File: src/rtl/pic_pkg.sv
// Shared types, constants and rotating-priority helpers for the interrupt-controller core.
// Latency: none, declarations and pure functions only.
// Backpressure: not applicable.
package pic_pkg;

  typedef enum logic [1:0] {
    IDLE = 2'd0,
    ACK1 = 2'd1,
    ACK2 = 2'd2,
    ACK3 = 2'd3
  } ack_state_t;

  localparam logic [7:0] CALL_OPCODE = 8'hCD;

  // Rank of a level under the current rotation: 0 is the highest priority.
  function automatic int prio_rank(input int level, input int rot_ptr, input int num_irq);
    return (level - rot_ptr - 1 + num_irq) % num_irq;
  endfunction

  // Level that sits at a given rank under the current rotation.
  function automatic int prio_level(input int rank, input int rot_ptr, input int num_irq);
    return (rot_ptr + 1 + rank) % num_irq;
  endfunction

endpackage

File: src/rtl/pic_control_core_if.sv
// CPU-side acknowledge bus: INT request out, INTA strobe in, vector byte with drive enable.
// Latency: wires only.
// Backpressure: none, the CPU paces the sequence with INTA pulses.
interface pic_control_core_if;
  logic       inta_n;
  logic       int_out;
  logic [7:0] data_out;
  logic       data_out_en;

  modport master (
    output inta_n,
    input  int_out,
    input  data_out,
    input  data_out_en
  );

  modport slave (
    input  inta_n,
    output int_out,
    output data_out,
    output data_out_en
  );
endinterface

File: src/rtl/pic_priority_resolver.sv
// Finds the highest-priority set bit of a request vector under a rotating priority pointer.
// Latency: combinational.
// Backpressure: not applicable.
module pic_priority_resolver
  import pic_pkg::*;
#(
  parameter  int NUM_IRQ = 8,
  localparam int LVL_W   = $clog2(NUM_IRQ)
) (
  input  logic [NUM_IRQ-1:0] req,
  input  logic [LVL_W-1:0]   rot_ptr,
  output logic               found,
  output logic [LVL_W-1:0]   level
);

  // Walk from lowest to highest priority so the last hit is the winner.
  always_comb begin
    found = |req;
    level = '0;
    for (int r = NUM_IRQ - 1; r >= 0; r--) begin
      if (req[prio_level(r, int'(rot_ptr), NUM_IRQ)]) begin
        level = LVL_W'(prio_level(r, int'(rot_ptr), NUM_IRQ));
      end
    end
  end

endmodule

File: src/rtl/pic_control_core.sv
// Interrupt-controller core: request latch, mask, rotating priority, in-service and INTA sequencer.
// Latency: irr 1 cycle after irq edge, int_out 1 cycle later; data byte 1 cycle after INTA edge.
// Backpressure: none; PIC_SPECIAL_MASK_EN enables special mask mode via smm.
module pic_control_core
  import pic_pkg::*;
#(
  parameter  int NUM_IRQ = 8,
  localparam int LVL_W   = $clog2(NUM_IRQ)
) (
  input  logic               clk,
  input  logic               reset_n,
  input  logic [NUM_IRQ-1:0] irq,
  input  logic               ltim,
  input  logic               upm,
  input  logic               aeoi,
  input  logic               auto_rotate,
  input  logic [7:0]         vector_base,
  input  logic [7:0]         vector_high,
  input  logic               imr_we,
  input  logic [NUM_IRQ-1:0] imr_wdata,
  input  logic               eoi_we,
  input  logic               eoi_specific,
  input  logic [LVL_W-1:0]   eoi_level,
  input  logic               eoi_rotate,
  input  logic               smm,
  pic_control_core_if.slave  cpu,
  output logic [NUM_IRQ-1:0] isr,
  output logic [NUM_IRQ-1:0] irr,
  output logic [NUM_IRQ-1:0] imr
);

  localparam logic [NUM_IRQ-1:0] ONE_HOT = {{(NUM_IRQ-1){1'b0}}, 1'b1};

  ack_state_t         state_q, state_d;
  logic [NUM_IRQ-1:0] prev_irq_q, prev_irq_d;
  logic               prev_inta_q, prev_inta_d;
  logic [NUM_IRQ-1:0] irr_q, irr_d;
  logic [NUM_IRQ-1:0] isr_q, isr_d;
  logic [NUM_IRQ-1:0] imr_q, imr_d;
  logic [LVL_W-1:0]   rot_ptr_q, rot_ptr_d;
  logic [LVL_W-1:0]   level_q, level_d;
  logic               spurious_q, spurious_d;
  logic [7:0]         data_out_q, data_out_d;
  logic               data_out_en_q, data_out_en_d;
  logic               int_out_q, int_out_d;

  logic [NUM_IRQ-1:0] req_vec, isr_cmp;
  logic               req_found, isr_found;
  logic [LVL_W-1:0]   req_level, isr_level;
  logic               inta_fall, inta_rise;
  logic [NUM_IRQ-1:0] ack_set, aeoi_clr, eoi_clr;
  logic               seq_end, eoi_hit;
  logic [LVL_W-1:0]   eoi_lvl;
  logic [7:0]         vec;

  assign req_vec   = irr_q & ~imr_q;
  assign inta_fall = prev_inta_q & ~cpu.inta_n;
  assign inta_rise = ~prev_inta_q & cpu.inta_n;

`ifdef PIC_SPECIAL_MASK_EN
  // Masked in-service levels drop out of nesting so lower levels can interrupt them.
  assign isr_cmp = smm ? (isr_q & ~imr_q) : isr_q;
`else
  logic smm_unused;
  assign smm_unused = smm;
  assign isr_cmp    = isr_q;
`endif

  pic_priority_resolver #(.NUM_IRQ(NUM_IRQ)) u_req_res (
    .req     (req_vec),
    .rot_ptr (rot_ptr_q),
    .found   (req_found),
    .level   (req_level)
  );

  pic_priority_resolver #(.NUM_IRQ(NUM_IRQ)) u_isr_res (
    .req     (isr_cmp),
    .rot_ptr (rot_ptr_q),
    .found   (isr_found),
    .level   (isr_level)
  );

  // Acknowledge sequencer: next state, level latch and data byte selection.
  always_comb begin
    state_d       = state_q;
    level_d       = level_q;
    spurious_d    = spurious_q;
    data_out_d    = data_out_q;
    data_out_en_d = data_out_en_q;
    ack_set       = '0;
    seq_end       = 1'b0;
    vec           = vector_base;
    vec[LVL_W-1:0] = level_q;
    case (state_q)
      IDLE: begin
        if (inta_fall) begin
          state_d = ACK1;
          if (req_found) begin
            level_d    = req_level;
            spurious_d = 1'b0;
            ack_set    = ONE_HOT << req_level;
          end else begin
            level_d    = '1;
            spurious_d = 1'b1;
          end
          if (upm) begin
            data_out_d    = 8'h00;
            data_out_en_d = 1'b0;
          end else begin
            data_out_d    = CALL_OPCODE;
            data_out_en_d = 1'b1;
          end
        end
      end
      ACK1: begin
        if (inta_rise) begin
          state_d       = ACK2;
          data_out_d    = 8'h00;
          data_out_en_d = 1'b0;
        end
      end
      ACK2: begin
        if (inta_fall) begin
          data_out_d    = vec;
          data_out_en_d = 1'b1;
        end else if (inta_rise) begin
          data_out_d    = 8'h00;
          data_out_en_d = 1'b0;
          if (upm) begin
            state_d = IDLE;
            seq_end = 1'b1;
          end else begin
            state_d = ACK3;
          end
        end
      end
      ACK3: begin
        if (inta_fall) begin
          data_out_d    = vector_high;
          data_out_en_d = 1'b1;
        end else if (inta_rise) begin
          state_d       = IDLE;
          seq_end       = 1'b1;
          data_out_d    = 8'h00;
          data_out_en_d = 1'b0;
        end
      end
      default: state_d = IDLE;
    endcase
  end

  // In-service clears from EOI and AEOI, plus rotation; EOI rotation overrides AEOI rotation.
  always_comb begin
    eoi_hit  = 1'b0;
    eoi_lvl  = isr_level;
    eoi_clr  = '0;
    aeoi_clr = '0;
    rot_ptr_d = rot_ptr_q;
    // A spurious acknowledge serviced nothing, so it must not retire or rotate a level.
    if (seq_end && aeoi && !spurious_q) begin
      aeoi_clr = ONE_HOT << level_q;
      if (auto_rotate) rot_ptr_d = level_q;
    end
    if (eoi_we) begin
      if (eoi_specific) begin
        eoi_lvl = eoi_level;
        eoi_hit = isr_q[eoi_level];
      end else begin
        eoi_lvl = isr_level;
        eoi_hit = isr_found;
      end
    end
    if (eoi_hit) begin
      eoi_clr = ONE_HOT << eoi_lvl;
      if (eoi_rotate) rot_ptr_d = eoi_lvl;
    end
  end

  // Request, mask and in-service registers, edge history and the CPU interrupt line.
  always_comb begin
    prev_irq_d  = irq;
    prev_inta_d = cpu.inta_n;
    imr_d       = imr_we ? imr_wdata : imr_q;
    irr_d       = ltim ? irq : ((irr_q & ~ack_set) | (irq & ~prev_irq_q));
    isr_d       = (isr_q & ~(eoi_clr | aeoi_clr)) | ack_set;
    int_out_d   = req_found &&
                  (!isr_found ||
                   (prio_rank(int'(req_level), int'(rot_ptr_q), NUM_IRQ) <
                    prio_rank(int'(isr_level), int'(rot_ptr_q), NUM_IRQ)));
  end

  // State register with synchronous active-low reset.
  always_ff @(posedge clk) begin
    if (!reset_n) begin
      state_q       <= IDLE;
      prev_irq_q    <= '0;
      prev_inta_q   <= 1'b1;
      irr_q         <= '0;
      isr_q         <= '0;
      imr_q         <= '1;
      rot_ptr_q     <= LVL_W'(NUM_IRQ - 1);
      level_q       <= '0;
      spurious_q    <= 1'b0;
      data_out_q    <= 8'h00;
      data_out_en_q <= 1'b0;
      int_out_q     <= 1'b0;
    end else begin
      state_q       <= state_d;
      prev_irq_q    <= prev_irq_d;
      prev_inta_q   <= prev_inta_d;
      irr_q         <= irr_d;
      isr_q         <= isr_d;
      imr_q         <= imr_d;
      rot_ptr_q     <= rot_ptr_d;
      level_q       <= level_d;
      spurious_q    <= spurious_d;
      data_out_q    <= data_out_d;
      data_out_en_q <= data_out_en_d;
      int_out_q     <= int_out_d;
    end
  end

  assign cpu.int_out     = int_out_q;
  assign cpu.data_out    = data_out_q;
  assign cpu.data_out_en = data_out_en_q;
  assign isr = isr_q;
  assign irr = irr_q;
  assign imr = imr_q;

endmodule
File: src/flat_wrapper.sv
// flat-port wrapper written by rule: the top's interface ports become plain ports
module pic_control_core_flat import pic_pkg::*;
#(
  parameter  int NUM_IRQ = 8,
  localparam int LVL_W   = $clog2(NUM_IRQ)
)
  (clk, reset_n, irq, ltim, upm, aeoi, auto_rotate, vector_base, vector_high, imr_we, imr_wdata, eoi_we, eoi_specific, eoi_level, eoi_rotate, smm, isr, irr, imr, cpu_inta_n, cpu_int_out, cpu_data_out, cpu_data_out_en);
  pic_control_core_if cpu_i ();
  input  logic clk;
  input  logic reset_n;
  input  logic [NUM_IRQ-1:0] irq;
  input  logic ltim;
  input  logic upm;
  input  logic aeoi;
  input  logic auto_rotate;
  input  logic [7:0] vector_base;
  input  logic [7:0] vector_high;
  input  logic imr_we;
  input  logic [NUM_IRQ-1:0] imr_wdata;
  input  logic eoi_we;
  input  logic eoi_specific;
  input  logic [LVL_W-1:0] eoi_level;
  input  logic eoi_rotate;
  input  logic smm;
  output logic [NUM_IRQ-1:0] isr;
  output logic [NUM_IRQ-1:0] irr;
  output logic [NUM_IRQ-1:0] imr;
  input wire logic [$bits(cpu_i.inta_n)-1:0] cpu_inta_n;
  output wire logic [$bits(cpu_i.int_out)-1:0] cpu_int_out;
  output wire logic [$bits(cpu_i.data_out)-1:0] cpu_data_out;
  output wire logic [$bits(cpu_i.data_out_en)-1:0] cpu_data_out_en;
  assign cpu_i.inta_n = cpu_inta_n;
  assign cpu_int_out = cpu_i.int_out;
  assign cpu_data_out = cpu_i.data_out;
  assign cpu_data_out_en = cpu_i.data_out_en;
  pic_control_core #(.NUM_IRQ(NUM_IRQ)) u_core (.clk(clk), .reset_n(reset_n), .irq(irq), .ltim(ltim), .upm(upm), .aeoi(aeoi), .auto_rotate(auto_rotate), .vector_base(vector_base), .vector_high(vector_high), .imr_we(imr_we), .imr_wdata(imr_wdata), .eoi_we(eoi_we), .eoi_specific(eoi_specific), .eoi_level(eoi_level), .eoi_rotate(eoi_rotate), .smm(smm), .cpu(cpu_i), .isr(isr), .irr(irr), .imr(imr));
endmodule
File: config.mk
export PLATFORM = ihp-sg13g2
export DESIGN_NAME = pic_control_core_flat
export DESIGN_NICKNAME = d
export VERILOG_FILES = /design/src/rtl/pic_pkg.sv /design/src/rtl/pic_control_core_if.sv /design/src/rtl/pic_priority_resolver.sv /design/src/rtl/pic_control_core.sv /design/src/flat_wrapper.sv
export SDC_FILE = /design/constraint.sdc
export NUM_CORES = 1
export LEC_CHECK = 0
export BUFFER_PORTS_ARGS = -buffer_cell sg13g2_buf_2
export CORE_MARGIN = 35
export CORE_UTILIZATION = 60
export DETAILED_ROUTE_END_ITERATION = 10
export HOLD_SLACK_MARGIN = 0.03
export PLACE_DENSITY = 0.83
export SYNTH_ARGS = -nofsm -noshare
export SYNTH_HDL_FRONTEND = slang
export SYNTH_SLANG_ARGS = --single-unit
File: constraint.sdc
create_clock -name clk -period 4.9 [get_ports clk]
set_input_delay 0.49 -clock clk [delete_from_list [all_inputs] [get_ports clk]]
set_output_delay 0.49 -clock clk [all_outputs]
set_load 0.05 [all_outputs]
==> results of run 1 <==
worst paths after layout:
check | cells after the start | start | end
worst max-delay path | 14 | u_core.rot_ptr_q[0] | u_core.isr[1]
worst min-delay path | 2 | u_core.spurious_q | u_core.spurious_q
worst max register to register | 14 | u_core.rot_ptr_q[0] | u_core.isr[1]
worst min register to register | 2 | u_core.spurious_q | u_core.spurious_q
through the flow:
| stage | cells | setup WS (ns) | total power [W] | utilization [%] |
|---|---|---|---|---|
| CTS | 804 | 1.978 | 0.001086 | 68.32 |
| global route | 804 | 1.814 | 0.001131 | 68.32 |
| floorplan | 723 | 2.861 | 0.0008494 | - |
| detailed placement | 791 | 2.016 | 0.0009220 | 67.30 |
| finish | 804 | 1.969 | 0.001088 | 68.32 |
| global placement | 791 | 2.128 | 0.0009101 | 67.30 |
layout by cell type (no fill, tap or decap), drive strengths merged:
master | Yosys | layout
nand2b | 42 | 42
nor4 | 11 | 11
buf | 62 | 139
inv | 17 | 21
a21oi | 50 | 50
dfrbpq | 52 | 52
nor3 | 29 | 29
nand4 | 3 | 3
or2 | 6 | 6
nand3b | 2 | 2
a221oi | 9 | 9
mux2 | 35 | 35
xor2 | 2 | 2
and3 | 4 | 4
tiehi | 1 | 52
mux4 | 22 | 22
or3 | 3 | 3
o21ai | 56 | 56
and4 | 3 | 3
xnor2 | 7 | 7
nor2b | 24 | 24
nand3 | 25 | 25
a21o | 21 | 21
a22oi | 46 | 46
nand2 | 53 | 53
and2 | 21 | 21
nor2 | 66 | 66
synthesized netlist by cell type, drive strengths merged (11+ instances only):
| cell type | instances | area, um2 |
|---|---|---|
| a21oi | 50 | 464.5 |
| dfrbpq | 52 | 2547 |
| nor3 | 29 | 263.1 |
| nand2 | 53 | 388.3 |
| inv | 17 | 96.16 |
| buf | 62 | 669.5 |
| mux2 | 35 | 638.7 |
| nand3 | 25 | 226.8 |
| and2 | 21 | 192.3 |
| mux4 | 22 | 838.3 |
| o21ai | 56 | 508.0 |
| nor2b | 24 | 225.0 |
| a22oi | 46 | 499.0 |
| nor4 | 11 | 119.8 |
| nor2 | 66 | 493.5 |
| a21o | 21 | 266.7 |
| nand2b | 42 | 386.5 |
registers in the layout (all words and copies together) (netlist names):
signal and flops:
u_core.cpu.data_out 8, u_core.cpu.data_out_en 1, u_core.cpu.int_out 1, u_core.imr 8
u_core.irr 8, u_core.isr 8, u_core.level_q 3, u_core.prev_inta_q 1
u_core.prev_irq_q 8, u_core.rot_ptr_q 3, u_core.spurious_q 1, u_core.state_q 2
area by class of cell:
type                    instances  area [um2]  area share (%)
repair buffers                130        1081           10.53
tie cells                      52       377.4           3.674
inverters                      17       96.16          0.9361
clock inverters                 4       21.77          0.2119
multi-input cells             540        6018           58.58
clock buffers                   9       130.6           1.272
flip-flops and latches         52        2547           24.80
cells by family (layout without fill, tap and decap cells):
logic type | Yosys count | count (layout) | share of synthesized area (%)
DFF | 52 | 52 | 27.28
xor gates and xnor gates | 9 | 9 | 1.399
buffers and inverters | 79 | 160 | 8.200
muxes | 57 | 57 | 15.82
other | 1 | 52 | 0.07773
AOI/OAI and AO/OA | 182 | 182 | 20.02
and+or+nand+nor | 292 | 292 | 27.21
metal layers:
layer	GRT usage, %	vias to the layer above	wire length, um
Metal2	21.05	2540	12190
Metal5	0	-	41
Metal4	0.03370	10	1580
Metal3	10.36	296	8966
Metal1	-	2676	-
power by group:
part	internal, W	switching [W]	total [W]
Combinational	0.000124	0.000184	0.000308
Clock	0.0000704	0.0000975	0.000168
Sequential	0.000594	0.0000180	0.000612
critical path, stage by stage, from the launching register on:
cell and delay, ns:
dfrbpq_1 0.26, buf_1 0.28, buf_1 0.24, buf_1 0.23, mux4_1 0.33, inv_1 0.05, mux2_1 0.17, a22oi_1 0.10
a21o_1 0.14, o21ai_1 0.37, nand2b_1 0.16, o21ai_1 0.10, and2_1 0.14, a21o_1 0.13, a21oi_1 0.07
==> flow_metrics.env, run 1 <==
export IMPL_skew_ns=0.01352
export IMPL_cts_hold_buffers=0
export IMPL_crit_fanout=8
export IMPL_arrival_ns=3.04
export IMPL_clk_latency_ns=0.24
export IMPL_finalHoldViolCount=0
export IMPL_antenna_found_initial=0
export IMPL_gp_congestion=0.5232
export IMPL_io_buffers=76
export IMPL_n_antenna_cell=0
export IMPL_area_growth_pct=10.01
export IMPL_cts_setup_buffers=0
export IMPL_antenna_left=0
export IMPL_leakage_nw=346.1
export IMPL_ys_seq_area_share_pct=27.28
export IMPL_taps=0
export IMPL_core_region_area_um2=15040
export IMPL_dp_hpwl_um=18730
export IMPL_maxCapViolCount=0
export IMPL_totalWireLength_um=22780
export IMPL_die_h_um=194.8
export IMPL_design_area_um2=10270
export IMPL_place_area_um2=10120
export IMPL_dr_pass1_iters=5
export IMPL_fin_nets=849
export IMPL_drive_gt1_share_pct=12.56
export IMPL_ys_flop_type="dfrbpq_1"
export IMPL_cts_tree="done"
export IMPL_r2r_setup_slack_ns=1.97
export IMPL_clock_sinks=52
export IMPL_grt_pass1_wl_um=34610
export IMPL_crit_required_ns=5.01
export IMPL_nFillCells=776
export IMPL_syn_area_um2=9339
export IMPL_setup_tns_ns=0
export IMPL_cp_end_kind="flip-flop"
export IMPL_cts_htree_levels=3
export IMPL_p_per_area_nw_per_um2=105.9
export IMPL_rows=32
export IMPL_die_area_um2=37930
export IMPL_slew_violations=0
export IMPL_cts_resized=0
export IMPL_netlist_instances=672
export IMPL_grt_max_degree=9
export IMPL_initial_core_util_pct=62.10
export IMPL_drv_fanout=0
export IMPL_crit_type="flip-flop to flip-flop"
export IMPL_worstHoldPathType="flip-flop to flip-flop"
export IMPL_synth_distinct_cells=40
export IMPL_synth_seq_cells=52
export IMPL_clockRootBuffer="buf_4"
export IMPL_grt_overflow=0
export IMPL_io_pins=81
export IMPL_ir_drop_v=0.001173
export IMPL_numCtsBuffers=9
export IMPL_drc=0
export IMPL_status="finished clean"
export IMPL_rsz0062_at_grt="no"
export IMPL_path_clk_slew_ns=0.05
export IMPL_drtIter0Drc=405
export IMPL_die_width_um=194.8
export IMPL_period_needed_ns=2.931
export IMPL_fmaxAchievable_ghz=0.3412
export IMPL_grtUsageTotal_pct=7.575
export IMPL_clk_path_buf_depth=2
export IMPL_via_per_inst=6.868
export IMPL_wl_per_cell_um=28.33
export IMPL_holdWs_ns=0.3247
export IMPL_slew_headroom_pct=81.35
export IMPL_yosys_warnings=1
export IMPL_setup_viol=0
export IMPL_tightest_slew_ns=0.4675
export IMPL_grt_pass1_vias=5028
export IMPL_startpoint_type="flip-flop"
export IMPL_finalCritPeriodShare_pct=59.81
export IMPL_vias=5522
export IMPL_postSynthAreaPerCell_um2=13.90
Note: power is estimated with default switching activity, not from simulation.
==> run 2, diff against run 1 <==
--- a/config.mk
+++ b/config.mk
@@ -7,10 +7,10 @@
 export LEC_CHECK = 0
 export BUFFER_PORTS_ARGS = -buffer_cell sg13g2_buf_2
 export CORE_MARGIN = 35
-export CORE_UTILIZATION = 60
+export CORE_UTILIZATION = 54
 export DETAILED_ROUTE_END_ITERATION = 10
 export HOLD_SLACK_MARGIN = 0.03
-export PLACE_DENSITY = 0.83
+export PLACE_DENSITY = 0.79
 export SYNTH_ARGS = -nofsm -noshare
 export SYNTH_HDL_FRONTEND = slang
 export SYNTH_SLANG_ARGS = --single-unit
==> constraint.sdc (replaced) <==
create_clock -name clk -period 2.5 [get_ports clk]
set_input_delay 0.25 -clock clk [delete_from_list [all_inputs] [get_ports clk]]
set_output_delay 0.25 -clock clk [all_outputs]
set_load 0.05 [all_outputs]
==> flow_metrics.env, run 2 (same netlist as run 1, synthesis figures left out) <==
export IMPL_clockRootBuffer="buf_4"
export IMPL_grt_pass1_wl_um=34950
export IMPL_dp_slack_ns=0.1567
export IMPL_numCtsBuffers=9
export IMPL_grt_max_degree=9
export IMPL_slew_violations=0
export IMPL_crit_type="flip-flop to flip-flop"
export IMPL_worst_slack_ns=0.1487
export IMPL_tightest_slew_ns=0.3544
export IMPL_clk_latency_ns=0.24
export IMPL_rows=34
export IMPL_dr_pass1_iters=5
export IMPL_finalHoldViolCount=0
export IMPL_die_h_um=201.5
export IMPL_slew_headroom_pct=85.87
export IMPL_metal3_usage_pct=9.851
export IMPL_dp_hpwl_um=18730
export IMPL_fmaxAchievable_ghz=0.4253
export IMPL_gp_congestion=0.5136
export IMPL_p_sw_w=0.0005898
export IMPL_utilization_pct=62.01
export IMPL_critPathLaunch="u_core.rot_ptr_q[0]"
export IMPL_nFillCells=933
export IMPL_drv_fanout=0
export IMPL_comb_power_share_pct=28.6
export IMPL_grt_use_metal2_pct=20.62
export IMPL_cts_tree="done"
export IMPL_die_area_um2=40600
export IMPL_vias=5552
export IMPL_wl_per_cell_um=27.56
export IMPL_path_clk_slew_ns=0.05
export IMPL_initial_core_util_pct=55.45
export IMPL_p_per_area_nw_per_um2=205.3
export IMPL_die_width_um=201.5
export IMPL_arrival_ns=2.46
export IMPL_grt_busiest_layer="Metal2"
export IMPL_antenna_found_initial=0
export IMPL_drc=0
export IMPL_maxCapViolCount=0
export IMPL_leakage_nw=443.4
export IMPL_taps=0
export IMPL_seqPwrFrac_pct=55.9
export IMPL_cp_end_kind="flip-flop"
export IMPL_cts_htree_levels=3
export IMPL_worstHoldPathType="primary input to flip-flop"
export IMPL_clk_path_buf_depth=2
export IMPL_clock_sinks=52
export IMPL_r2r_start="u_core.rot_ptr_q[0]"
export IMPL_rsz0062_at_grt="no"
export IMPL_antenna_left=0
export IMPL_setup_viol=0
export IMPL_finalCritPeriodShare_pct=94.05
export IMPL_grt_overflow=0
export IMPL_via_per_inst=6.738
export IMPL_n_antenna_cell=0
export IMPL_fin_nets=869
export IMPL_internal_power_w=0.001554
export IMPL_io_pins=81
export IMPL_final_cell_mix="buf_2 (85), buf_1 (64), nor2_1 (62)"
export IMPL_crit_required_ns=2.61
export IMPL_clockPowerShare_pct=15.5
export IMPL_place_area_um2=10270
export IMPL_startpoint_type="flip-flop"
export IMPL_status="finished clean"
export IMPL_io_buffers=76
export IMPL_min_from="irq[1]"
export IMPL_grt_pass1_vias=5124
export IMPL_crit_fanout=8
export IMPL_totalWireLength_um=22710
export IMPL_period_needed_ns=2.351
export IMPL_grtUsageTotal_pct=7.405
export IMPL_skew_ns=0.01308
export IMPL_design_area_um2=10440
export IMPL_final_common_cell="buf_2"
export IMPL_swShare_pct=27.51
export IMPL_setup_tns_ns=0
export IMPL_ir_drop_v=0.003267
export IMPL_area_growth_pct=11.83
export IMPL_drtIter0Drc=392
export IMPL_core_region_area_um2=16840
export IMPL_gr_usage_metal4_pct=0.3730
export IMPL_drive_gt1_share_pct=13.59
==> run 2: cell types whose count changed in the layout (fill, tap and decap cells not counted) <==
cell | previous run | this run
buf_1 | 54 | 64
buf_2 | 76 | 85
buf_4 | 9 | 10
dfrbpq_1 | 52 | 51
dfrbpq_2 | 0 | 1
==> run 2: timing repair <==
action                                  in CTS  in global routing
setup buffers                                0                  2
hold buffers                                 0                  0
resized for setup                            0                  2
endpoints found under the setup margin       0                  8
==> run 2: power groups by stage <==
| stage | Clock [W] | Sequential (W) | Combinational (W) |
|---|---|---|---|
| after global placement | 0 | 0.00121 | 0.000583 |
| final | 0.000333 | 0.00120 | 0.000612 |
| after detailed placement | 0 | 0.00121 | 0.000602 |
| after global routing | 0.000370 | 0.00120 | 0.000660 |
| after CTS | 0.000342 | 0.00120 | 0.000604 |
| after floorplan | 0 | 0.00125 | 0.000410 |
==> run 2: through the flow <==
| stage | power, W | hold WS [ns] | std cells |
|---|---|---|---|
| floorplan | 0.001665 | 0.2844 | 723 |
| global placement | 0.001796 | 0.2995 | 809 |
| detailed placement | 0.001816 | 0.2986 | 809 |
| CTS | 0.002145 | 0.1601 | 822 |
| global route | 0.002233 | 0.1440 | 824 |
| finish | 0.002144 | 0.1728 | 824 |
==> run 2: worst paths after layout <==
kind / cells past startpoint / slack (ns) / endpoint
setup / recovery: 13 / 0.15 / u_core.isr[3]
hold / removal: 2 / 0.17 / u_core.prev_irq_q[1]
setup reg to reg: 13 / 0.15 / u_core.isr[3]
hold reg to reg: 2 / 0.31 / u_core.spurious_q
==> run 2: cell type report <==
cell class / count / area, um2 / area share (%)
multi-input combinational: 540 / 6018 / 57.63
sequential: 52 / 2549 / 24.41
timing repair buffer: 150 / 1250 / 11.97
tie: 52 / 377.4 / 3.614
clock buffer: 9 / 130.6 / 1.251
inverter: 17 / 96.16 / 0.9208
clock inverter: 4 / 21.77 / 0.2085
==> run 2: critical path: stages (launching register included) <==
cell      delay [ns]
dfrbpq_1        0.24
buf_2           0.19
buf_2           0.20
mux4_1          0.29
mux2_1          0.22
nor2_1          0.12
a21oi_1         0.13
o21ai_1         0.15
a21oi_1         0.06
o21ai_1         0.14
buf_2           0.13
nand4_1         0.18
buf_1           0.12
a21oi_1         0.06
==> run 2: per-layer routing <==
layer | up-vias | routed length (um)
Metal5 | - | 4
Metal2 | 2484 | 12230
Metal1 | 2719 | -
Metal4 | 2 | 1909
Metal3 | 347 | 8566
==> run 3, diff against run 2 <==
--- a/config.mk
+++ b/config.mk
@@ -5,9 +5,10 @@
 export SDC_FILE = /design/constraint.sdc
 export NUM_CORES = 1
 export LEC_CHECK = 0
+export ABC_AREA = 1
 export BUFFER_PORTS_ARGS = -buffer_cell sg13g2_buf_2
 export CORE_MARGIN = 35
-export CORE_UTILIZATION = 54
+export CORE_UTILIZATION = 53
 export DETAILED_ROUTE_END_ITERATION = 10
 export HOLD_SLACK_MARGIN = 0.03
 export PLACE_DENSITY = 0.79
==> flow_metrics.env, run 3 <==
export IMPL_comb_power_share_pct=57.8
export IMPL_crit_end="u_core.cpu.int_out"
export IMPL_status="finished clean"
export IMPL_rsz0062_at_grt="no"
export IMPL_cts_hold_buffers=0
export IMPL_die_area_um2=36740
export IMPL_holdWs_ns=0.1654
export IMPL_grt_pass1_wl_um=28970
export IMPL_nFillCells=831
export IMPL_antenna_found_initial=0
export IMPL_yosysMostFrequentCell="nand2_1"
export IMPL_cp_end_kind="flip-flop"
export IMPL_synth_top_cell_area_share_pct=32.46
export IMPL_tightest_slew_ns=0.2716
export IMPL_io_buffers=76
export IMPL_final_cells=839
export IMPL_internal_power_w=0.002145
export IMPL_seqPwrFrac_pct=33.8
export IMPL_drv_fanout=0
export IMPL_yosysTopAreaCell="dfrbpq_1"
export IMPL_finalCritPeriodShare_pct=91.12
export IMPL_postSynthAreaPerCell_um2=11.47
export IMPL_area_growth_pct=15.49
export IMPL_critical_path_slowest_cell="dfrbpq_1"
export IMPL_crit_required_ns=2.62
export IMPL_clk_path_buf_depth=2
export IMPL_die_h_um=191.7
export IMPL_die_width_um=191.7
export IMPL_dp_cells=820
export IMPL_grtUsageTotal_pct=6.760
export IMPL_slew_violations=0
export IMPL_grt_max_degree=9
export IMPL_wl_metal3_um=7473
export IMPL_cpPeakStageDelay_ns=0.30
export IMPL_dp_hpwl_um=16080
export IMPL_ys_seq_area_share_pct=32.46
export IMPL_rr_worst_depth=25
export IMPL_yosys_warnings=1
export IMPL_seqCellArea_um2=2549
export IMPL_clk_latency_ns=0.24
export IMPL_yosys_top_cells_area="dfrbpq_1 (32%), nand2_1 (16%), a21oi_1 (7.5%)"
export IMPL_synth_simple_area_share_pct=41.20
export IMPL_design_area_um2=9063
export IMPL_vias=4865
export IMPL_core_region_area_um2=14230
export IMPL_utilization_pct=63.69
export IMPL_rows=31
export IMPL_crit_top_cell="nand2_1"
export IMPL_crit_fanout=8
export IMPL_grt_overflow=0
export IMPL_clock_sinks=52
export IMPL_io_pins=81
export IMPL_maxCapViolCount=0
export IMPL_startpoint_type="flip-flop"
export IMPL_worstHoldPathType="primary input to flip-flop"
export IMPL_initial_core_util_pct=55.14
export IMPL_ir_drop_v=0.02359
export IMPL_critPathLaunch="u_core.rot_ptr_q[1]"
export IMPL_place_area_um2=8862
export IMPL_synthMuxAreaShare_pct=0
export IMPL_clockRootBuffer="buf_4"
export IMPL_r2r_setup_slack_ns=0.22
export IMPL_numCtsBuffers=9
export IMPL_clockPowerShare_pct=8.3
export IMPL_cts_htree_levels=3
export IMPL_yosys_top_cells_count="nand2_1 (176), inv_1 (83), a21oi_1 (65), nand3_1 (65), nor2_1 (63)"
export IMPL_worst_path_stages=25
export IMPL_reg2reg_to="u_core.cpu.int_out"
export IMPL_swShare_pct=44.30
export IMPL_dr_wl_metal4_um=840
export IMPL_wl_per_cell_um=22.63
export IMPL_arrival_ns=2.40
export IMPL_syn_area_um2=7847
export IMPL_fmaxAchievable_ghz=0.4390
export IMPL_drive_gt1_share_pct=15.85
export IMPL_p_per_area_nw_per_um2=425.0
export IMPL_synth_compound_area_share_pct=14.24
export IMPL_leakage_nw=348.4
export IMPL_setup_viol=0
export IMPL_setup_tns_ns=0
export IMPL_r2r_start="u_core.rot_ptr_q[1]"
export IMPL_netlist_instances=684
export IMPL_drtIter0Drc=267
export IMPL_taps=0
export IMPL_synth_xor_area_share_pct=1.850
export IMPL_synth_distinct_cells=32
export IMPL_antenna_left=0
export IMPL_slew_headroom_pct=89.17
export IMPL_path_buf_inv=3
export IMPL_via_per_inst=5.799
export IMPL_path_clk_slew_ns=0.05
export IMPL_dr_pass1_iters=4
export IMPL_totalWireLength_um=18990
export IMPL_gp_congestion=0.5189
export IMPL_fin_nets=884
export IMPL_grt_pass1_vias=4498
export IMPL_final_cell_mix="nand2_1 (176), inv_1 (87), buf_2 (81)"
export IMPL_final_common_cell="nand2_1"
export IMPL_path_delay_family="simple AND/OR/NAND/NOR gates"
export IMPL_synth_seq_cells=52
export IMPL_period_needed_ns=2.278
export IMPL_synth_comb_area_leader="simple AND/OR/NAND/NOR gates"
export IMPL_ys_flop_type="dfrbpq_1"
export IMPL_n_antenna_cell=0
export IMPL_multiInputGateArea_um2=4496
export IMPL_skew_ns=0.006574
export IMPL_wl_metal2_um=10670
export IMPL_cts_tree="done"
export IMPL_finalHoldViolCount=0
export IMPL_crit_type="flip-flop to flip-flop"
export IMPL_p_sw_w=0.001706
export IMPL_drc=0
==> run 3: cell types whose count changed after synthesis, moves of 33 or more <==
cell / delta
a22oi_1: -42
inv_1: +68
mux2_1: -33
nand2_1: +124
nand2b_1: -33
nand3_1: +40
==> run 3: through the flow <==
step	total power [W]	setup slack, ns
global placement	0.003387	0.2603
CTS	0.003794	0.1551
floorplan	0.003034	0.6347
finish	0.003852	0.2220
global route	0.004129	0.02382
detailed placement	0.003471	0.1835
==> run 3: how the worst min path moves through the flow <==
stage,startpoint,to,slack [ns],depth (start not counted)
floorplan,u_core.prev_irq_q[1],u_core.irr[1],0.31,2
detailed placement,u_core.cpu.data_out[1],u_core.cpu.data_out[1],0.30,2
CTS,irq[2],u_core.prev_irq_q[2],0.16,3
global route,irq[7],u_core.prev_irq_q[7],0.15,3
finish,irq[0],u_core.prev_irq_q[0],0.17,3
global placement,u_core.cpu.data_out[1],u_core.cpu.data_out[1],0.30,2
==> run 3: metal layers <==
layer / vias up / track usage [%] / share of wire [%]
Metal1: 2505 / - / -
Metal4: 0 / 0 / 4.4
Metal5: - / 0 / 0
Metal2: 2189 / 18.62 / 56
Metal3: 171 / 9.407 / 39
==> run 3: logic make-up after synthesis <==
group	after synthesis
compound gates	115
buf+inv	114
simple gates	392
other cells	1
xor+xnor	10
flops	52
==> run 3: worst register-to-register path, stage delays in order (launching register included) <==
cell	delay, ns
dfrbpq_1	0.30
buf_1	0.16
nand2_1	0.08
xnor2_1	0.23
inv_1	0.12
nor2_1	0.14
nor2_2	0.07
inv_1	0.05
a21oi_1	0.03
nand2_1	0.05
nand2_1	0.06
nand2_1	0.05
nand2_1	0.05
nand2_1	0.04
nand2_2	0.07
nand2_2	0.05
nand2_1	0.07
nand2_2	0.06
nand2_2	0.07
nand2_2	0.04
nand2_1	0.05
nand2b_1	0.06
nand3_1	0.09
nand2_1	0.06
nand2_2	0.06
a21oi_2	0.07
==> run 3: repair_timing <==
| item | 4_1_cts | 5_1_grt |
|---|---|---|
| resized for setup | 0 | 1 |
| endpoints found under the setup margin | 0 | 7 |
| setup buffers | 0 | 6 |
==> run 3: power groups by stage <==
stage	Clock, W	Sequential (W)	Combinational [W]
5_1_grt	0.000357	0.00131	0.00246
2_1_floorplan	0	0.00138	0.00166
3_5_place_dp	0	0.00132	0.00215
3_3_place_gp	0	0.00131	0.00207
4_1_cts	0.000327	0.00130	0.00216
6_report	0.000322	0.00130	0.00223
==> run 3: layout make-up <==
class | count | share of cell area, %
tie cells | 52 | 4.164
clock buffers | 9 | 1.441
multi-input cells | 517 | 49.61
clock inverters | 4 | 0.2402
repair buffers | 117 | 10.99
inverters | 88 | 5.425
flip-flops and latches | 52 | 28.13
